This design was run with a modified .lib file in place of the original IHP SG13G2 PDK's. Gate delays, capacitances and power were changed (see the excerpt below), so these are not the results of the original IHP SG13G2. The PDK's .lef, .gds and wire RC files are unchanged.

--- config.mk ---
export PLATFORM = ihp-sg13g2
export DESIGN_NAME = wspr_symbol_sequencer
export DESIGN_NICKNAME = d
export VERILOG_FILES = /design/src/rtl/wspr_symbol_sequencer.sv
export SDC_FILE = /design/constraint.sdc
export NUM_CORES = 1
export LEC_CHECK = 0
export BUFFER_PORTS_ARGS = -buffer_cell sg13g2_buf_4
export CAP_MARGIN = 10
export CORE_MARGIN = 22
export CORE_UTILIZATION = 40
export CTS_BUF_LIST = sg13g2_buf_4 sg13g2_buf_8
export CTS_CLUSTER_SIZE = 6
export DETAILED_ROUTE_END_ITERATION = 8
export LIB_FILES = /design/modified/sg13g2_stdcell_typ_1p20V_25C.lib
export PLACE_DENSITY = 0.68
export SETUP_SLACK_MARGIN = 0.3
export SYNTH_ARGS = -nofsm -noshare
export SYNTH_HDL_FRONTEND = slang
export SYNTH_SLANG_ARGS = --single-unit
export TNS_END_PERCENT = 10
--- constraint.sdc ---
create_clock -name clock -period 2.11 [get_ports clock]
set_input_delay 0.1055 -clock clock [delete_from_list [all_inputs] [get_ports clock]]
set_output_delay 0.1055 -clock clock [all_outputs]
set_load 0.005 [all_outputs]
--- src/rtl/wspr_symbol_sequencer.sv ---
// wspr_symbol_sequencer: plays a host-loaded table of 2-bit WSPR symbols as
// 4-FSK tones by driving the CORDIC NCO frequency word and I-input amplitude.
// The NCO phase accumulator is never reset, so tone changes stay phase-continuous.
// Optional feature macro: WSPR_AMP_RAMP_EN (linear amplitude ramp at start/end).
module wspr_symbol_sequencer #(
   parameter int unsigned NUM_SYMBOLS = 162,
   parameter int unsigned SYM_CYCLES  = 52428800,
   parameter int unsigned TONE_STEP   = 82,
   parameter int unsigned AMP_FULL    = 19898,
   parameter int unsigned RAMP_SHIFT  = 10
) (
   input  logic        clock,
   input  logic        reset,
   input  logic [31:0] base_freq,
   input  logic        sym_we,
   input  logic [7:0]  sym_addr,
   input  logic [1:0]  sym_data,
   input  logic        start,
   input  logic        abort,
   output logic        busy,
   output logic        done,
   output logic        tx_enable,
   output logic [7:0]  sym_index,
   output logic [31:0] frequency,
   output logic [15:0] amplitude
);

   localparam int unsigned AW = (NUM_SYMBOLS > 1) ? $clog2(NUM_SYMBOLS) : 1;
   localparam int unsigned CW = (SYM_CYCLES > 1) ? $clog2(SYM_CYCLES) : 1;
   localparam int unsigned RW = RAMP_SHIFT + 1;
   localparam int unsigned PW = 16 + RW;
   localparam logic [RW-1:0] RAMP_FULL = RW'(2 ** RAMP_SHIFT);
   localparam logic [CW-1:0] CNT_LAST  = CW'(SYM_CYCLES - 1);
   localparam logic [7:0]    LAST_IDX  = 8'(NUM_SYMBOLS - 1);

   typedef enum logic [1:0] {IDLE, RAMP_UP, SEND, RAMP_DOWN} state_t;

   state_t        state;
   logic [1:0]    mem [NUM_SYMBOLS];
   logic [31:0]   base_q;
   logic [CW-1:0] cnt;
   logic          wr_ok;
   logic [1:0]    sym0;
`ifdef WSPR_AMP_RAMP_EN
   logic [RW-1:0] ramp;
   logic          aborted;
`endif

   // Amplitude for ramp level r: (AMP_FULL * r) >> RAMP_SHIFT
   function automatic logic [15:0] ramp_amp(input logic [RW-1:0] r);
      logic [PW-1:0] prod;
      prod = PW'(AMP_FULL) * PW'(r);
      return 16'(prod >> RAMP_SHIFT);
   endfunction

   // Frequency word for a symbol, modulo 2**32
   function automatic logic [31:0] tone_freq(input logic [31:0] base, input logic [1:0] s);
      return base + 32'(s) * 32'(TONE_STEP);
   endfunction

   // Host writes are accepted only while idle and in range; a same-cycle write to
   // address 0 is forwarded so a start in that cycle sees the new symbol.
   always_comb begin
      wr_ok = sym_we && !busy && ({1'b0, sym_addr} < 9'(NUM_SYMBOLS));
      sym0  = (wr_ok && (sym_addr == 8'd0)) ? sym_data : mem[0];
   end

   // Symbol memory (not cleared by reset)
   always_ff @(posedge clock) begin
      if (wr_ok) mem[AW'(sym_addr)] <= sym_data;
   end

   // Transmission sequencer with registered outputs
   always_ff @(posedge clock) begin
      if (reset) begin
         state     <= IDLE;
         busy      <= 1'b0;
         done      <= 1'b0;
         tx_enable <= 1'b0;
         sym_index <= 8'd0;
         frequency <= 32'd0;
         amplitude <= 16'd0;
         base_q    <= 32'd0;
         cnt       <= '0;
`ifdef WSPR_AMP_RAMP_EN
         ramp      <= '0;
         aborted   <= 1'b0;
`endif
      end else begin
         done <= 1'b0;
         case (state)
            IDLE: begin
               if (start) begin
                  base_q    <= base_freq;
                  busy      <= 1'b1;
                  tx_enable <= 1'b1;
                  sym_index <= 8'd0;
                  frequency <= tone_freq(base_freq, sym0);
                  cnt       <= '0;
`ifdef WSPR_AMP_RAMP_EN
                  state     <= RAMP_UP;
                  ramp      <= RW'(1);
                  amplitude <= ramp_amp(RW'(1));
                  aborted   <= 1'b0;
`else
                  state     <= SEND;
                  amplitude <= ramp_amp(RAMP_FULL);
`endif
               end
            end
`ifdef WSPR_AMP_RAMP_EN
            RAMP_UP: begin
               if (abort) begin
                  state     <= RAMP_DOWN;
                  aborted   <= 1'b1;
                  ramp      <= RW'(ramp - 1'b1);
                  amplitude <= ramp_amp(RW'(ramp - 1'b1));
               end else if (ramp == RAMP_FULL) begin
                  state <= SEND;
               end else begin
                  ramp      <= RW'(ramp + 1'b1);
                  amplitude <= ramp_amp(RW'(ramp + 1'b1));
               end
            end
`endif
            SEND: begin
               if (abort) begin
`ifdef WSPR_AMP_RAMP_EN
                  state     <= RAMP_DOWN;
                  aborted   <= 1'b1;
                  ramp      <= RW'(ramp - 1'b1);
                  amplitude <= ramp_amp(RW'(ramp - 1'b1));
`else
                  state     <= IDLE;
                  busy      <= 1'b0;
                  tx_enable <= 1'b0;
                  amplitude <= 16'd0;
`endif
               end else if (cnt == CNT_LAST) begin
                  cnt <= '0;
                  if (sym_index == LAST_IDX) begin
`ifdef WSPR_AMP_RAMP_EN
                     state     <= RAMP_DOWN;
                     ramp      <= RW'(ramp - 1'b1);
                     amplitude <= ramp_amp(RW'(ramp - 1'b1));
`else
                     state     <= IDLE;
                     busy      <= 1'b0;
                     tx_enable <= 1'b0;
                     amplitude <= 16'd0;
                     done      <= 1'b1;
`endif
                  end else begin
                     sym_index <= sym_index + 8'd1;
                     frequency <= tone_freq(base_q, mem[AW'(sym_index + 8'd1)]);
                  end
               end else begin
                  cnt <= CW'(cnt + 1'b1);
               end
            end
`ifdef WSPR_AMP_RAMP_EN
            RAMP_DOWN: begin
               if (ramp == '0) begin
                  state     <= IDLE;
                  busy      <= 1'b0;
                  tx_enable <= 1'b0;
                  done      <= !aborted;
               end else begin
                  ramp      <= RW'(ramp - 1'b1);
                  amplitude <= ramp_amp(RW'(ramp - 1'b1));
               end
            end
`endif
            default: state <= IDLE;
         endcase
      end
   end

endmodule

--- ihp-sg13g2_excerpts/config.mk ---
# From ihp-sg13g2/config.mk (excerpt)
# The design's config.mk overrides what is set with ?=.
export DONT_USE_CELLS += \
sg13g2_lgcp_1 \
sg13g2_sighold \
sg13g2_slgcp_1 \
sg13g2_dfrbp_2
export IO_PLACER_V ?= Metal2
export IO_PLACER_H ?= Metal3
export MIN_ROUTING_LAYER    ?= Metal2
export MAX_ROUTING_LAYER    ?= Metal5
--- ihp-sg13g2_excerpts/tech.lef ---
# From ihp-sg13g2/lef/sg13g2_tech.lef (excerpt)
LAYER Metal2
  TYPE ROUTING ;
  DIRECTION VERTICAL ;
  PITCH 0.48 ;
  WIDTH 0.20 ;
END Metal2
LAYER Metal3
  TYPE ROUTING ;
  DIRECTION HORIZONTAL ;
  PITCH 0.42 ;
  WIDTH 0.20 ;
END Metal3
LAYER Metal4
  TYPE ROUTING ;
  DIRECTION VERTICAL ;
  PITCH 0.48 ;
  WIDTH 0.20 ;
END Metal4
LAYER Metal5
  TYPE ROUTING ;
  DIRECTION HORIZONTAL ;
  PITCH 0.42 ;
  WIDTH 0.20 ;
END Metal5
# From ihp-sg13g2/lef/sg13g2_stdcell.lef (excerpt)
SITE CoreSite
  CLASS CORE ;
  SIZE 0.48 BY 3.78 ;
END CoreSite
--- ihp-sg13g2_excerpts/setRC.tcl ---
# From ihp-sg13g2/setRC.tcl (excerpt)
# kohm/um and pF/um, for estimates until the routed wires are extracted.
set_layer_rc -layer Metal2 -resistance 2.53519E-03 -capacitance 1.69121E-04
set_layer_rc -layer Metal3 -resistance 1.54329E-03 -capacitance 1.82832E-04
set_layer_rc -layer Metal4 -resistance 6.31424E-04 -capacitance 1.66454E-04
set_layer_rc -layer Metal5 -resistance 6.84051E-04 -capacitance 8.57431E-05
set_wire_rc -signal -resistance 2.07259E-03 -capacitance 1.73072E-04
set_wire_rc -clock -resistance 2.48603E-03 -capacitance 1.44812E-04
--- ihp-sg13g2_excerpts/modified/cells.lib ---
/* modified .lib (not the original values) */
/* An excerpt, not the whole library; the values are the modified ones that the flow read. It holds,
   for a selection of cell families, the type with the most instances after synthesis of the first
   run. Some cells of the worst setup path after synthesis of the first run are included. Delay
   tables are given for some arcs of that path, cut to the rows and columns near its slews and
   loads. Where several tables fit an arc's edges, the slowest sets its delay; tables that set no
   delay on this path are left out. The other tables are samples, cut to their first index points.
   Other cells, attributes and tables are omitted. */
/* /design/modified/sg13g2_stdcell_typ_1p20V_25C.lib (modified) */
library (sg13g2_stdcell_typ_1p20V_25C) {
  delay_model : table_lookup;
  capacitive_load_unit (1,pf);
  leakage_power_unit : "1pW";
  time_unit : "1ns";
  voltage_unit : "1V";
  nom_voltage : 1.2;
  power_lut_template (POWER_7x7ds1) {
    variable_1 : input_transition_time;
    variable_2 : total_output_net_capacitance;
  }
  lu_table_template (TIMING_DELAY_7x7ds1) {
    variable_1 : input_net_transition;
    variable_2 : total_output_net_capacitance;
  }
  power_lut_template (passive_POWER_7x1ds1) {
    variable_1 : input_transition_time;
  }
  cell (sg13g2_a21oi_1) {
    area : 9.072;
    cell_leakage_power : 171.716;
    pin (Y) {
      direction : "output";
      function : "!((A1*A2)+B1)";
      max_capacitance : 0.3;
    }
    pin (A1) {
      direction : "input";
      capacitance : 0.00298378;
    }
    pin (A2) {
      direction : "input";
      capacitance : 0.003019;
    }
    pin (B1) {
      direction : "input";
      capacitance : 0.00284951;
    }
  }
  cell (sg13g2_a221oi_1) {
    area : 14.5152;
    pin (Y) {
      direction : "output";
      function : "!((A1*A2)+(B1*B2)+C1)";
      max_capacitance : 0.3;
      timing () {
        related_pin : "A1";
        timing_sense : negative_unate;
        timing_type : combinational;
        when : "(A2 * !B1 * !B2 * !C1)";
        cell_fall (TIMING_DELAY_7x7ds1) {
          index_1 ("0.0186, 0.0966");
          index_2 ("0.001, 0.0234, 0.039");
          values ( \
            "0.0302736, 0.0893266, 0.127996", \
            "0.0515841, 0.114179, 0.152946" \
          );
        }
      }
    }
    pin (A1) {
      direction : "input";
      capacitance : 0.00293688;
    }
    pin (A2) {
      direction : "input";
      capacitance : 0.00297245;
    }
    pin (B1) {
      direction : "input";
      capacitance : 0.00289528;
    }
    pin (B2) {
      direction : "input";
      capacitance : 0.00299038;
    }
    pin (C1) {
      direction : "input";
      capacitance : 0.00282734;
    }
  }
  cell (sg13g2_and2_1) {
    area : 9.072;
    cell_leakage_power : 360.538;
    pin (X) {
      direction : "output";
      function : "(A*B)";
      max_capacitance : 0.3;
    }
    pin (A) {
      direction : "input";
      capacitance : 0.00226288;
    }
    pin (B) {
      direction : "input";
      capacitance : 0.00225715;
    }
  }
  cell (sg13g2_and3_1) {
    area : 12.7008;
    pin (X) {
      direction : "output";
      function : "(A*B*C)";
      max_capacitance : 0.3;
      timing () {
        related_pin : "B";
        timing_sense : positive_unate;
        timing_type : combinational;
        cell_fall (TIMING_DELAY_7x7ds1) {
          index_1 ("0.0186, 0.0966");
          index_2 ("0.001, 0.0234, 0.039");
          values ( \
            "0.0544959, 0.102339, 0.1316", \
            "0.0850733, 0.133786, 0.163073" \
          );
        }
      }
    }
    pin (A) {
      direction : "input";
      capacitance : 0.00225679;
    }
    pin (B) {
      direction : "input";
      capacitance : 0.00223782;
    }
    pin (C) {
      direction : "input";
      capacitance : 0.00224501;
    }
  }
  cell (sg13g2_buf_1) {
    area : 7.2576;
    cell_leakage_power : 218.428;
    pin (X) {
      direction : "output";
      function : "A";
      max_capacitance : 0.3;
    }
    pin (A) {
      direction : "input";
      capacitance : 0.00294241;
    }
  }
  cell (sg13g2_buf_8) {
    area : 23.5872;
    pin (X) {
      direction : "output";
      function : "A";
      max_capacitance : 2.4;
      timing () {
        related_pin : "A";
        timing_sense : positive_unate;
        timing_type : combinational;
        cell_rise (TIMING_DELAY_7x7ds1) {
          index_1 ("0.0186, 0.0966, 0.174");
          index_2 ("0.001, 0.1872, 0.312");
          values ( \
            "0.0324048, 0.0746524, 0.100095", \
            "0.0543335, 0.0972631, 0.12262", \
            "0.0686001, 0.112668, 0.13797" \
          );
        }
      }
    }
    pin (A) {
      direction : "input";
      capacitance : 0.0111355;
    }
  }
  cell (sg13g2_dfrbpq_1) {
    area : 48.9888;
    cell_leakage_power : 745.353;
    pin (Q) {
      direction : "output";
      function : "IQ";
      max_capacitance : 0.3;
      timing () {
        related_pin : "CLK";
        timing_sense : non_unate;
        timing_type : rising_edge;
        cell_rise (TIMING_DELAY_7x7ds1) {
          index_1 ("0.0186, 0.0966, 0.174");
          index_2 ("0.001, 0.0234");
          values ( \
            "0.110982, 0.157305", \
            "0.137657, 0.184388", \
            "0.155882, 0.202527" \
          );
        }
      }
    }
    pin (CLK) {
      direction : "input";
      capacitance : 0.00301895;
      internal_power () {
        rise_power (passive_POWER_7x1ds1) {
          index_1 ("0.0186, 0.0966, 0.174");
          values ( \
            "0.0154655, 0.0149247, 0.0149617" \
          );
        }
      }
    }
    pin (D) {
      direction : "input";
      capacitance : 0.00154739;
    }
    pin (RESET_B) {
      direction : "input";
      capacitance : 0.00554446;
    }
    ff (IQ,IQN) {
      clear : "RESET_B'";
      clocked_on : "CLK";
      next_state : "D";
    }
  }
  cell (sg13g2_inv_1) {
    area : 5.4432;
    cell_leakage_power : 141.127;
    pin (Y) {
      direction : "output";
      function : "!(A)";
      max_capacitance : 0.3;
      timing () {
        related_pin : "A";
        timing_sense : negative_unate;
        timing_type : combinational;
        cell_rise (TIMING_DELAY_7x7ds1) {
          index_1 ("0.0186, 0.0966");
          index_2 ("0.001, 0.0234, 0.039");
          values ( \
            "0.0166574, 0.0687665, 0.103791", \
            "0.0322651, 0.103177, 0.139597" \
          );
        }
      }
    }
    pin (A) {
      direction : "input";
      capacitance : 0.00349829;
    }
  }
  cell (sg13g2_mux2_1) {
    area : 18.144;
    cell_leakage_power : 613.384;
    pin (X) {
      direction : "output";
      function : "(!S*A0)+(S*A1)";
      max_capacitance : 0.3;
      timing () {
        related_pin : "S";
        timing_sense : negative_unate;
        timing_type : combinational;
        when : "(A0 * !A1)";
        cell_fall (TIMING_DELAY_7x7ds1) {
          index_1 ("0.0186, 0.0966");
          index_2 ("0.001, 0.0234");
          values ( \
            "0.120588, 0.178075", \
            "0.149633, 0.207057" \
          );
        }
      }
      internal_power () {
        related_pin : "S";
        rise_power (POWER_7x7ds1) {
          index_1 ("0.0186, 0.0966, 0.174");
          index_2 ("0.001, 0.0234, 0.039");
          values ( \
            "0.0139782, 0.0145643, 0.0146067", \
            "0.0138376, 0.014394, 0.0144839", \
            "0.0137895, 0.0142369, 0.0143317" \
          );
        }
      }
    }
    pin (A0) {
      direction : "input";
      capacitance : 0.00314202;
    }
    pin (A1) {
      direction : "input";
      capacitance : 0.00325961;
    }
    pin (S) {
      direction : "input";
      capacitance : 0.00570685;
    }
  }
  cell (sg13g2_nand2_1) {
    area : 7.2576;
    cell_leakage_power : 139.742;
    pin (Y) {
      direction : "output";
      function : "!(A*B)";
      max_capacitance : 0.3;
      timing () {
        related_pin : "A";
        timing_sense : negative_unate;
        timing_type : combinational;
        cell_rise (TIMING_DELAY_7x7ds1) {
          index_1 ("0.0186, 0.0966, 0.174");
          index_2 ("0.001, 0.0234, 0.039");
          values ( \
            "0.0143123, 0.054722, 0.0819605", \
            "0.0275345, 0.0815932, 0.109803", \
            "0.034133, 0.102884, 0.134463" \
          );
        }
      }
      internal_power () {
        related_pin : "B";
        rise_power (POWER_7x7ds1) {
          index_1 ("0.0186, 0.0966, 0.174");
          index_2 ("0.001, 0.0234, 0.039");
          values ( \
            "0.0030115, 0.00323927, 0.00320117", \
            "0.00277598, 0.00302911, 0.00303713", \
            "0.00295559, 0.00293391, 0.0029912" \
          );
        }
      }
    }
    pin (A) {
      direction : "input";
      capacitance : 0.00331882;
    }
    pin (B) {
      direction : "input";
      capacitance : 0.00342484;
    }
  }
  cell (sg13g2_nor2_1) {
    area : 7.2576;
    cell_leakage_power : 204.821;
    pin (Y) {
      direction : "output";
      function : "!(A+B)";
      max_capacitance : 0.3;
      timing () {
        related_pin : "A";
        timing_sense : negative_unate;
        timing_type : combinational;
        cell_rise (TIMING_DELAY_7x7ds1) {
          index_1 ("0.0186, 0.0966, 0.174");
          index_2 ("0.001, 0.0234, 0.039");
          values ( \
            "0.0222324, 0.091646, 0.139229", \
            "0.0347736, 0.108141, 0.155884", \
            "0.041588, 0.122534, 0.170886" \
          );
        }
      }
    }
    pin (A) {
      direction : "input";
      capacitance : 0.00413532;
    }
    pin (B) {
      direction : "input";
      capacitance : 0.00396992;
    }
  }
  cell (sg13g2_o21ai_1) {
    area : 9.072;
    cell_leakage_power : 255.813;
    pin (Y) {
      direction : "output";
      function : "!((A1+A2)*B1)";
      max_capacitance : 0.3;
      timing () {
        related_pin : "A1";
        timing_sense : negative_unate;
        timing_type : combinational;
        cell_rise (TIMING_DELAY_7x7ds1) {
          index_1 ("0.0186, 0.0966, 0.174");
          index_2 ("0.001, 0.0234");
          values ( \
            "0.0608258, 0.203501", \
            "0.086767, 0.232989", \
            "0.103634, 0.258226" \
          );
        }
      }
    }
    pin (A1) {
      direction : "input";
      capacitance : 0.00370871;
    }
    pin (A2) {
      direction : "input";
      capacitance : 0.00367466;
    }
    pin (B1) {
      direction : "input";
      capacitance : 0.00353059;
    }
  }
  cell (sg13g2_or2_1) {
    area : 9.072;
    cell_leakage_power : 148.215;
    pin (X) {
      direction : "output";
      function : "(A+B)";
      max_capacitance : 0.3;
    }
    pin (A) {
      direction : "input";
      capacitance : 0.00293781;
    }
    pin (B) {
      direction : "input";
      capacitance : 0.00273357;
    }
  }
  cell (sg13g2_or3_1) {
    area : 12.7008;
    pin (X) {
      direction : "output";
      function : "(A+B+C)";
      max_capacitance : 0.3;
      timing () {
        related_pin : "B";
        timing_sense : positive_unate;
        timing_type : combinational;
        cell_rise (TIMING_DELAY_7x7ds1) {
          index_1 ("0.0966, 0.174, 0.3294");
          index_2 ("0.001, 0.0234");
          values ( \
            "0.0584901, 0.097545", \
            "0.0733851, 0.113182", \
            "0.0950371, 0.136188" \
          );
        }
      }
    }
    pin (A) {
      direction : "input";
      capacitance : 0.00308713;
    }
    pin (B) {
      direction : "input";
      capacitance : 0.00300788;
    }
    pin (C) {
      direction : "input";
      capacitance : 0.00285967;
    }
  }
  cell (sg13g2_tiehi) {
    area : 7.2576;
    cell_leakage_power : 114.971;
    pin (L_HI) {
      direction : "output";
      function : "1";
    }
  }
  cell (sg13g2_xnor2_1) {
    area : 14.5152;
    cell_leakage_power : 317.47;
    pin (Y) {
      direction : "output";
      function : "!(A^B)";
      max_capacitance : 0.3;
      timing () {
        related_pin : "B";
        timing_sense : positive_unate;
        timing_type : combinational;
        when : "A";
        cell_rise (TIMING_DELAY_7x7ds1) {
          index_1 ("0.0186, 0.0966");
          index_2 ("0.001, 0.0234");
          values ( \
            "0.0667105, 0.132198", \
            "0.0983244, 0.165289" \
          );
        }
      }
    }
    pin (A) {
      direction : "input";
      capacitance : 0.0053407;
    }
    pin (B) {
      direction : "input";
      capacitance : 0.00483389;
    }
  }
}
The following results are with the modified .lib, not the original.
Use of the excerpt's cells after synthesis of the first run

Instances and area:

| cell type                     | count | area (um^2) |
|---|---|---|
| dfrbpq_1                      | 424   | 20771.3 |
| mux2_1                        | 385   | 6985.4 |
| nand2_1                       | 250   | 1814.4 |
| buf_1                         | 185   | 1342.7 |
| nor2_1                        | 144   | 1045.1 |
| a21oi_1                       | 113   | 1025.1 |
| o21ai_1                       | 62    | 562.5 |
| and2_1                        | 48    | 435.5 |
| inv_1                         | 43    | 234.1 |
| a221oi_1                      | 32    | 464.5 |
| xnor2_1                       | 32    | 464.5 |
| and3_1                        | 22    | 279.4 |
| or2_1                         | 16    | 145.2 |
| or3_1                         | 12    | 152.4 |
| buf_8                         | 10    | 235.9 |
| tiehi                         | 1     | 7.3 |
| types not in the excerpt (23) | 420   | 6157.3 |
| total                         | 2199  | 42122.4 |

Worst setup path after synthesis of the first run, arc by arc

OpenSTA, ideal clock, no wires.

Kind: reg-to-reg
Launch clock arrival: 0.0000 ns

Arcs:

| cell type | timing arc | edge in and out | input slew (ns) | output load (pF) | arc delay (ns) |
|---|---|---|---|---|---|
| dfrbpq_1  | CLK->Q     | rise->rise      | 0.0000          | 0.0163           | 0.1362 |
| buf_8     | A->X       | rise->rise      | 0.0539          | 0.0392           | 0.0511 |
| and2_1    | B->X       | rise->rise      | 0.0199          | 0.0050           | 0.0695 |
| buf_4     | A->X       | rise->rise      | 0.0296          | 0.0229           | 0.0549 |
| xnor2_1   | B->Y       | rise->rise      | 0.0234          | 0.0050           | 0.0804 |
| buf_4     | A->X       | rise->rise      | 0.0711          | 0.0516           | 0.0816 |
| mux2_1    | S->X       | rise->fall      | 0.0397          | 0.0029           | 0.1334 |
| a221oi_1  | A2->Y      | fall->rise      | 0.0304          | 0.0030           | 0.0830 |
| a21oi_1   | A1->Y      | rise->fall      | 0.0630          | 0.0059           | 0.0464 |
| a221oi_1  | A2->Y      | fall->rise      | 0.0362          | 0.0050           | 0.0952 |
| buf_4     | A->X       | rise->rise      | 0.0781          | 0.0347           | 0.0757 |
| a221oi_1  | A1->Y      | rise->fall      | 0.0307          | 0.0046           | 0.0432 |
| buf_4     | A->X       | fall->fall      | 0.0447          | 0.0181           | 0.0504 |
| a221oi_1  | A2->Y      | fall->rise      | 0.0172          | 0.0112           | 0.1235 |
| or3_1     | B->X       | rise->rise      | 0.1229          | 0.0050           | 0.0706 |
| buf_4     | A->X       | rise->rise      | 0.0203          | 0.0162           | 0.0488 |
| a21o_2    | A2->X      | rise->rise      | 0.0195          | 0.0113           | 0.0637 |
| buf_8     | A->X       | rise->rise      | 0.0247          | 0.0511           | 0.0455 |
| mux2_1    | S->X       | rise->fall      | 0.0225          | 0.0022           | 0.1251 |
| and3_1    | B->X       | fall->fall      | 0.0288          | 0.0016           | 0.0597 |

Arrival: 1.5378 ns
Required time: 2.0276 ns
Setup slack: 0.4898 ns

The following results are with the modified .lib, not the original.
==> flow_metrics.tcl, run 1 <==
set metrics [dict create \
    crit_path_end "frequency[26]$_SDFFE_PP0P_" \
    place.detailed.instances 2691 \
    synth_cell_types 39 \
    synth_warnings 1 \
    portBuffers 98 \
    cts.sinks 424 \
    number_of_global_route_vias_before_repair 18351 \
    die_width_microns 369 \
    post_synth_instance_area_sq_mm 0.0421 \
    failed_checks "max-fanout violations" \
    top_count_cell_post_synth "sg13g2_dfrbpq_1" \
    synth_top_cells_by_count "sg13g2_dfrbpq_1, sg13g2_mux2_1, sg13g2_nand2_1" \
    relSlewSlack_pct 82.6 \
    clock.fmax_mhz 562 \
    synthDominantCellAreaShare_pct 49.3 \
    global_route_wire_length_before_repair_microns 138000 \
    synth_seq_area_share_pct 49.3 \
    crit_chain "buf_4 > buf_2 > mux4_1 > a22oi_1 > a221oi_1 > a221oi_1 > buf_2 > a221oi_1 > a221oi_1 > a221oi_1 > or3_1 > a22oi_1 > buf_4 > mux2_1 > nor3_1" \
    share_of_layout_cells_above_drive_strength_1_pct 9.43 \
    postSynthRegisterBits 424 \
    first_pass_iters 5 \
    fillCellCount 5945 \
    criticalPathCategory "flop to flop" \
    worst-endpoint-arrival_ns 1.90 \
    synthFlopType "sg13g2_dfrbpq_1" \
    critical_path.top_delay_family "compound AO/OA/AOI/OAI gates" \
    finish.net_count 2891 \
    max-cap-violations 0 \
    cell_at_the_root_of_the_clock_tree "sg13g2_buf_8" \
    wirelength_metal2_microns 46100 \
    critical_path.max_fanout 8 \
    critical_path_required_ns 2.23 \
    netlist_instances 2199 \
    complex_gate_fraction_of_the_synthesized_area_pct 6.09 \
    synth_area_per_cell_sq_um 19.2 \
    drtAntennaViolNets 0 \
    wl_metal3_microns 43300 \
    gr-total-overflow 0 \
    timing.rr.start "sym_index[0]$_SDFFE_PP0P_" \
    power.static_leakage_nw 7250 \
    main_combinational_cell_family_by_area_after_synthesis "multiplexers" \
    final_period_util_pct 84.3 \
    hold_class "input port to flop" \
    layout.cells.non_filler 2852 \
    wl_metal4_microns 2760 \
    floorplan.initialDensity_pct 40.5 \
    cts.path.max_buffers 3 \
    dp_hpwl_microns 71300 \
    largest_cells_by_area_after_synthesis "sg13g2_dfrbpq_1, sg13g2_mux2_1, sg13g2_mux4_1, sg13g2_nand2_1, sg13g2_buf_1" \
    num_tap_cells 0 \
    final-hold-violation-count 0 \
    final_report_setup_violation_count 0 \
    worst_max_slew_pin_slew_ns 0.436 \
    htree_levels 4 \
    totalNegativeSetupSlack_ns 0 \
    ioPinCount 106 \
    path_clk_slew_ns 0.02 \
    cts_inserted_buffers 88 \
    post-route-min-period_ns 1.78 \
    power_density_mw_per_mm2 477 \
    drv_slew 0 \
    post-route-drc-count 0 \
    number_of_antenna_diodes 0 \
    route.detailed.wl_per_inst_microns 32.3 \
    die_y_microns 369 \
    finClkSkew_ns 0.00911 \
    weighted_congestion_at_the_end_of_routability_driven_global_placement 0.541 \
    cp_num_buf_inv 4 \
    fp.coreArea_sq_mm 0.104 \
    synth-xor-area-share_pct 1.69 \
    post_synth_and_or_nand_nor_area_fraction_pct 14.9 \
    critical_path_s_most_frequent_cell "sg13g2_a221oi_1" \
    reg2reg_depth 15 \
    crit_path_largest_cell_delay_ns 0.26 \
    drv_fanout 1 \
    timing.critical_path.depth 15 \
    initial_antenna_violation_count 0 \
    clk_latency_ns 0.22 \
    core.rowCount 85 \
    max-vdd-ir-drop_mv 12.4 \
    crit-reg2reg-capture "frequency[26]$_SDFFE_PP0P_" \
    post-synth-top-area-cell "sg13g2_dfrbpq_1" \
    area_delta_synth_final_pct 17.0 \
    crit_end_category "flop" \
    timing.reg2reg.setup_slack_ns 0.33 \
    critical_path.startpoint_type "flop" \
    timing.critical_path.slowest_stage_cell "sg13g2_mux4_1" \
    pin_count_of_the_biggest_net_entering_global_routing 17 \
    via_total_after_detailed_routing 17713 \
    vias_per_cell 6.21 \
    outcome "finished with violations" \
    mux_share_of_post_synthesis_cell_area_pct 22.2 \
    startpoint "sym_index[0]$_SDFFE_PP0P_" \
    tritoncts "done" \
    globalRouteTotalUtil_pct 8.71 \
    die_area_sq_mm 0.136 \
    route.final.wire_length_microns 92100 \
    dr.first_iter.drc_count 936 \
    rsz0062_at_grt "true" \
]
## final cells by class
type / instances / area, sq um / area share [%]
inverters: 46 / 256 / 0.519
multi-input cells: 1484 / 18900 / 38.4
clock buffers: 97 / 2290 / 4.64
repair buffers: 369 / 3880 / 7.87
clock inverters: 1 / 7.26 / 0.0147
tie cells: 431 / 3130 / 6.35
flip-flops and latches: 424 / 20800 / 42.2
## metrics by stage
step                setup WS [ns]  util (%)  instance area [sq um]  hold WS, ns  power, mW
floorplan                   0.490         -                  45200        0.169       16.8
global placement            0.165      44.2                  46000        0.187       17.2
detailed placement          0.110      44.2                  46000        0.192       17.2
CTS                         0.291      47.0                  48900       0.0265       23.5
global route                0.270      47.3                  49300       0.0238       24.0
finish                      0.332      47.3                  49300       0.0633       23.5
## flip-flops by register name, indices dropped and copies added, names as in the netlist
name,count
sym_index,8
cnt,26
frequency,32
done,1
amplitude,1
base_q,32
mem,324
## worst min path at each step
stage	cells after the start	from	slack [ns]	to
floorplan	2	base_freq[0]	0.17	base_q[0]$_SDFFE_PP0P_
global placement	2	cnt[25]$_SDFFE_PP0P_	0.19	cnt[25]$_SDFFE_PP0P_
detailed placement	2	base_q[0]$_SDFFE_PP0P_	0.19	base_q[0]$_SDFFE_PP0P_
CTS	4	base_freq[30]	0.03	base_q[30]$_SDFFE_PP0P_
global route	2	sym_data[0]	0.02	mem[41][0]$_DFFE_PP_
finish	2	sym_data[0]	0.06	mem[43][0]$_DFFE_PP_
## where the power goes
part	switching [mW]	total (mW)	internal, mW
clock	2.52	6.26	3.73
combinational	0.582	1.16	0.580
sequential	0.162	16.1	15.9
## timing repair
item,in CTS,in global routing
setup buffers,5,26
resized for setup,15,36
hold endpoints to repair,32,0
gates cloned,0,0
hold buffers,32,0
endpoints found under the setup margin,24,24
pin swaps,3,18
## routing by layer
layer	vias to the layer above	track usage, %	share of wire (%)
Metal1	8921	-	-
Metal2	8360	20.5	50
Metal3	428	14.8	47
Metal4	4	0.158	3.0
Metal5	-	0	0.0033
## logic make-up after synthesis
kind of cell,after synthesis
other,2
XOR/XNOR,49
multiplexers,447
buffers and inverters,289
AO/OA/AOI/OAI,250
flip-flops,424
AND/OR/NAND/NOR,738
## placed cells by master, fill, tap and decap left out, types with 34 or more instances in the layout
master           instances
sg13g2_nor3_1           52
sg13g2_inv_1            43
sg13g2_mux2_1          383
sg13g2_o21ai_1          62
sg13g2_buf_2            34
sg13g2_buf_4           117
sg13g2_tiehi           424
sg13g2_nor2_1          144
sg13g2_nand2_1         249
sg13g2_dfrbpq_1        422
sg13g2_a21oi_1         112
sg13g2_buf_1           186
sg13g2_and2_1           48
sg13g2_buf_8            97
sg13g2_nand3_1          75
sg13g2_mux4_1           62
(Power assumes the default switching activity.)
==> run 2, diff against run 1 <==
- ABC_AREA: default -> 1
- clock period: 2.11 -> 1.7 ns (I/O delays scaled with it)
The following results are with the modified .lib, not the original.
==> flow_metrics.tcl, run 2 <==
set metrics [dict create \
    outcome "finished with violations" \
    failed_checks "max-fanout violations, negative setup slack" \
    weighted_congestion_at_the_end_of_routability_driven_global_placement 0.509 \
    final-hold-violation-count 0 \
    synthDominantCellAreaShare_pct 53.2 \
    worst_max_slew_pin_slew_ns 0.438 \
    core.rowCount 82 \
    first_pass_iters 5 \
    power.static_leakage_nw 6190 \
    area_delta_synth_final_pct 27.6 \
    gr-total-overflow 0 \
    largest_register_ffs 324 \
    max-vdd-ir-drop_mv 20.3 \
    cts.sinks 424 \
    num_tap_cells 0 \
    finClkSkew_ns 0.0154 \
    post-route-min-period_ns 2.07 \
    critical_path.top_delay_family "buffers and inverters" \
    cts.path.max_buffers 3 \
    drv_fanout 1 \
    portBuffers 98 \
    layout.cells.most_common "sg13g2_nor2_1" \
    synth_area_per_cell_sq_um 14.9 \
    layout_top_registers "mem x324, base_q x32, frequency x32" \
    number_of_antenna_diodes 0 \
    share_of_layout_cells_above_drive_strength_1_pct 13.8 \
    relSlewSlack_pct 82.6 \
    vias_per_cell 5.57 \
    via_total_after_detailed_routing 19878 \
    worst-endpoint-arrival_ns 2.20 \
    synthFlopType "sg13g2_dfrbpq_1" \
    placement.setup.worst_slack_ns -0.394 \
    final_report_setup_violation_count 17 \
    synth_cell_types 34 \
    finish.net_count 3599 \
    path_clk_slew_ns 0.02 \
    post-route-util_pct 51.5 \
    max-cap-violations 0 \
    globalRouteTotalUtil_pct 9.45 \
    clk_latency_ns 0.22 \
    setup_ws_ns -0.369 \
    crit_end_category "flop" \
    critical_path.startpoint_type "flop" \
    synth_warnings 1 \
    post-route-drc-count 0 \
    cell_at_the_root_of_the_clock_tree "sg13g2_buf_8" \
    die_width_microns 357 \
    ioPinCount 106 \
    route.final.wire_length_microns 93000 \
    post_synth_instance_area_sq_mm 0.0391 \
    largest_cells_by_area_after_synthesis "sg13g2_dfrbpq_1, sg13g2_nor2_1, sg13g2_a21oi_1, sg13g2_nand2_1, sg13g2_a22oi_1" \
    clock.fmax_mhz 483 \
    critical_path_required_ns 1.84 \
    whs_ns 0.0279 \
    register_with_the_most_flip_flops "mem" \
    dp_hpwl_microns 72500 \
    floorplan.initialDensity_pct 40.4 \
    drtAntennaViolNets 0 \
    rsz0062_at_grt "true" \
    route.detailed.wl_per_inst_microns 26.1 \
    die_y_microns 357 \
    critical_path.max_fanout 8 \
    synth_top_cells_by_count "sg13g2_nor2_1, sg13g2_dfrbpq_1, sg13g2_nand2_1" \
    die_area_sq_mm 0.127 \
    dr.first_iter.drc_count 867 \
    hold_class "input port to flop" \
    pin_count_of_the_biggest_net_entering_global_routing 17 \
    criticalPathCategory "flop to flop" \
    synth_seq_area_share_pct 53.2 \
    drv_slew 0 \
    fp.coreArea_sq_mm 0.0969 \
    htree_levels 4 \
    total_power_mw 29.4 \
    totalNegativeSetupSlack_ns -3.76 \
    timing.critical_path.slowest_stage_cell "sg13g2_dfrbpq_2" \
    postSynthRegisterBits 424 \
    cp_num_buf_inv 22 \
    global_route_wire_length_before_repair_microns 141000 \
    number_of_global_route_vias_before_repair 20458 \
    tritoncts "done" \
    initial_antenna_violation_count 0 \
    critical_path_s_most_frequent_cell "sg13g2_buf_1" \
    final_period_util_pct 122 \
    netlist_instances 2622 \
    post-synth-top-area-cell "sg13g2_dfrbpq_1" \
    power_density_mw_per_mm2 590 \
    top_count_cell_post_synth "sg13g2_nor2_1" \
    crit_path_largest_cell_delay_ns 0.17 \
    final_cell_mix "sg13g2_nor2_1, sg13g2_tiehi, sg13g2_dfrbpq_1" \
    cts_inserted_buffers 88 \
]
==> run 2: cell count changes in the layout (fill, tap and decap cells not counted), moves of 41 or more <==
cell / before / now
sg13g2_inv_1: 43 / 112
sg13g2_o21ai_1: 62 / 122
sg13g2_buf_1: 186 / 338
sg13g2_mux2_1: 383 / 0
sg13g2_a21oi_1: 112 / 302
sg13g2_nor3_1: 52 / 114
sg13g2_and2_1: 48 / 7
sg13g2_nand2_1: 249 / 328
sg13g2_nand2_2: 1 / 47
sg13g2_mux4_1: 62 / 0
sg13g2_nor2_1: 144 / 543
sg13g2_a22oi_1: 20 / 117
==> run 2: path summary, 6_finish.rpt <==
kind,slack [ns],from,depth (start not counted),end
worst max-delay path,-0.37,sym_index[1]$_SDFFE_PP0P_,39,frequency[7]$_SDFFE_PP0P_
worst min-delay path,0.03,abort,4,done$_SDFF_PP0_
worst max register to register,-0.37,sym_index[1]$_SDFFE_PP0P_,39,frequency[7]$_SDFFE_PP0P_
worst min register to register,0.19,mem[48][1]$_DFFE_PP_,2,mem[48][1]$_DFFE_PP_
==> run 2: layer usage <==
| metal | wire length, microns | track usage [%] | up-vias |
|---|---|---|---|
| Metal5 | 23 | 0 | - |
| Metal4 | 2560 | 0.249 | 2 |
| Metal3 | 45900 | 17.2 | 359 |
| Metal2 | 44500 | 20.6 | 8969 |
| Metal1 | - | - | 10548 |
==> run 2: cells by family (layout without fill, tap and decap cells) <==
family,Yosys count,after routing,share of synthesized area [%]
compound gates,588,588,14.6
xor+xnor,8,8,0.297
buf+inv,310,826,5.67
other cells,2,431,0.0371
flops,424,424,53.2
simple gates,1290,1290,26.3
==> run 2: what timing repair did <==
| item | CTS | global route |
|---|---|---|
| setup endpoints to repair | 45 | 48 |
| pin swaps | 49 | 53 |
| endpoints found under the hold margin | 42 | 2 |
| hold buffers | 33 | 1 |
| resized for setup | 104 | 42 |
| setup buffers | 18 | 23 |
==> run 2: layout make-up <==
| type | instances | area (sq um) |
|---|---|---|
| fill | 5636 | 47000 |
| sequential | 424 | 20800 |
| multi-input combinational | 1886 | 16500 |
| timing repair buffer | 589 | 6350 |
| tie | 431 | 3130 |
| clock buffer | 97 | 2290 |
| inverter | 132 | 789 |
| clock inverter | 8 | 45.4 |
==> run 2: worst min-delay path, cell delays in order <==
cell	delay, ns
sg13g2_buf_4	0.04
sg13g2_nor2_1	0.04
sg13g2_nand2_2	0.03
sg13g2_nor3_1	0.02
==> run 2: where the power goes <==
group / switching [mW] / internal [mW]
combinational: 0.842 / 0.687
sequential: 0.221 / 19.8
clock: 3.16 / 4.64
total: 4.23 / 25.2
==> run 2: through the flow <==
step	area (sq um)	std cells
finish	49900	3567
global route	49900	3567
CTS	49500	3543
detailed placement	46000	3387
global placement	46000	3386
floorplan	42200	3051
==> run 3, diff against run 2 <==
- CORE_ASPECT_RATIO: default -> 1.5
The following results are with the modified .lib, not the original.
==> flow_metrics.tcl, run 3 (synthesis gave the netlist of run 2 again) <==
set metrics [dict create \
    power.static_leakage_nw 6170 \
    die_width_microns 299 \
    layout.cells.non_filler 3686 \
    p_switching_mw 4.18 \
    power_frac_seq_pct 68.2 \
    totalNegativeSetupSlack_ns -4.24 \
    crit-reg2reg-capture "frequency[29]$_SDFFE_PP0P_" \
    globalRouteTotalUtil_pct 9.52 \
    tritoncts "done" \
    post-route-min-period_ns 2.05 \
    pin_count_of_the_biggest_net_entering_global_routing 17 \
    max-cap-violations 0 \
    final_report_setup_violation_count 18 \
    crit_path_largest_cell_delay_ns 0.18 \
    ioPinCount 106 \
    timing.critical_path.slowest_stage_cell "sg13g2_dfrbpq_2" \
    cts.sinks 424 \
    failed_checks "max-fanout violations, negative setup slack" \
    route.detailed.wl_per_inst_microns 25.5 \
    first_pass_iters 5 \
    drv_fanout 1 \
    layout_top_registers "mem x324, base_q x32, frequency x32" \
    path_clk_slew_ns 0.02 \
    drtAntennaViolNets 0 \
    reg2reg_depth 41 \
    floorplan.initialDensity_pct 40.2 \
    layout.cells.most_common "sg13g2_nor2_1" \
    wirelength_metal2_microns 52200 \
    die_area_sq_mm 0.128 \
    multi_input_area_sq_mm 0.0163 \
    gr-total-overflow 0 \
    drv_slew 0 \
    wl_metal4_microns 6140 \
    worst_max_slew_pin_slew_ns 0.397 \
    initial_antenna_violation_count 0 \
    register_with_the_most_flip_flops "mem" \
    dr.first_iter.drc_count 1171 \
    area_delta_synth_final_pct 29.5 \
    crit_end_category "flop" \
    worst-endpoint-arrival_ns 2.17 \
    place.detailed.instances 3518 \
    outcome "finished with violations" \
    htree_levels 4 \
    max-vdd-ir-drop_mv 11.4 \
    num_tap_cells 0 \
    finish.net_count 3721 \
    switching_share_pct 14.2 \
    critical_path_s_most_frequent_cell "sg13g2_buf_1" \
    route.final.wire_length_microns 94100 \
    global_route_wire_length_before_repair_microns 142000 \
    crit_path_end "frequency[29]$_SDFFE_PP0P_" \
    critical_path.max_fanout 7 \
    number_of_antenna_diodes 0 \
    relSlewSlack_pct 84.2 \
    final_period_util_pct 121 \
    rsz0062_at_grt "true" \
    wl_metal3_microns 35700 \
    power_report.internal_total_mw 25.2 \
    startpoint "sym_index[0]$_SDFFE_PP0P_" \
    number_of_global_route_vias_before_repair 20313 \
    seq_area_sq_mm 0.0208 \
    die_y_microns 427 \
    timing.rr.start "sym_index[0]$_SDFFE_PP0P_" \
    cts_inserted_buffers 88 \
    core.rowCount 101 \
    weighted_congestion_at_the_end_of_routability_driven_global_placement 0.512 \
    criticalPathCategory "flop to flop" \
    share_of_layout_cells_above_drive_strength_1_pct 12.3 \
    timing.reg2reg.setup_slack_ns -0.35 \
    fp.coreArea_sq_mm 0.0973 \
    critical_path.startpoint_type "flop" \
    cell_at_the_root_of_the_clock_tree "sg13g2_buf_8" \
    pwr-share-clk_pct 26.4 \
    hold_class "input port to flop" \
    final-hold-violation-count 0 \
    setup_ws_ns -0.349 \
    clock.fmax_mhz 488 \
    largest_register_ffs 324 \
    via_total_after_detailed_routing 20965 \
    finClkSkew_ns 0.0141 \
    portBuffers 98 \
    pwr-share-comb_pct 5.4 \
    critical_path_required_ns 1.82 \
    vias_per_cell 5.69 \
    fillCellCount 5661 \
    clk_latency_ns 0.21 \
    final_cell_mix "sg13g2_nor2_1, sg13g2_buf_1, sg13g2_tiehi" \
    cts.path.max_buffers 3 \
    post-route-drc-count 0 \
    power_density_mw_per_mm2 581 \
    dp_hpwl_microns 74000 \
]
-- run 3: cell types whose count changed in the layout (fill, tap and decap cells not counted), sizes merged --
cell / change
buf: +122
inv: -3
-- run 3: power groups by stage --
stage | clock network (mW) | logic (mW) | registers (mW)
2_1_floorplan | 0 | 0.888 | 20.1
3_3_place_gp | 0 | 1.43 | 20.1
3_5_place_dp | 0 | 1.45 | 20.1
4_1_cts | 7.79 | 1.55 | 20.0
5_1_grt | 8.18 | 1.75 | 20.1
6_report | 7.76 | 1.59 | 20.1
-- run 3: cell type report --
type,count,area share (%)
Clock buffer,97,4.52
Clock inverter,5,0.0574
Inverter,132,1.55
Multi-Input combinational cell,1886,32.2
Sequential cell,424,41.1
Tie cell,431,6.18
Timing Repair Buffer,711,14.4
-- run 3: stage by stage --
step / utilization [%] / area [sq um] / hold slack [ns] / power (mW) / setup slack, ns
after floorplan: - / 42200 / 0.155 / 21.0 / -0.290
after global placement: 48.2 / 46900 / 0.187 / 21.6 / -0.387
after detailed placement: 48.2 / 46900 / 0.189 / 21.6 / -0.425
after CTS: 51.8 / 50400 / 0.0268 / 29.4 / -0.294
after global routing: 52.0 / 50600 / 0.00928 / 30.0 / -0.553
final: 52.0 / 50600 / 0.0595 / 29.4 / -0.349
-- run 3: repair_timing --
action	4_1_cts	5_1_grt
resized for setup	92	32
hold buffers	34	0
endpoints found under the setup margin	46	47
pin swaps	30	18
setup buffers	26	6
endpoints found under the hold margin	42	0
-- run 3: worst min path at each step --
stage                                from  slack [ns]  depth (start not counted)                   endpoint
global route                 base_freq[1]       0.009                          5  frequency[1]$_SDFFE_PP0P_
finish                       base_freq[1]        0.06                          5  frequency[1]$_SDFFE_PP0P_
floorplan                    base_freq[0]        0.16                          2     base_q[0]$_SDFFE_PP0P_
global placement     mem[78][0]$_DFFE_PP_        0.19                          2       mem[78][0]$_DFFE_PP_
detailed placement  mem[114][0]$_DFFE_PP_        0.19                          2      mem[114][0]$_DFFE_PP_
CTS                                 abort        0.03                          3        cnt[7]$_SDFFE_PP0P_
-- run 3: critical path, delay by kind of cell (launching register included) --
| family | cells | cell delay [ns] |
|---|---|---|
| AND/OR/NAND/NOR | 21 | 0.94 |
| buffers and inverters | 18 | 0.71 |
| AO/OA/AOI/OAI | 2 | 0.12 |
| flip-flops | 1 | 0.18 |
-- run 3: layer usage --
| layer | up-vias | part of all wire (%) | GRT usage [%] |
|---|---|---|---|
| Metal1 | 10808 | - | - |
| Metal3 | 650 | 38 | 13.0 |
| Metal4 | 6 | 6.5 | 0.821 |
| Metal2 | 9501 | 55 | 25.6 |
| Metal5 | - | 0.035 | 0 |
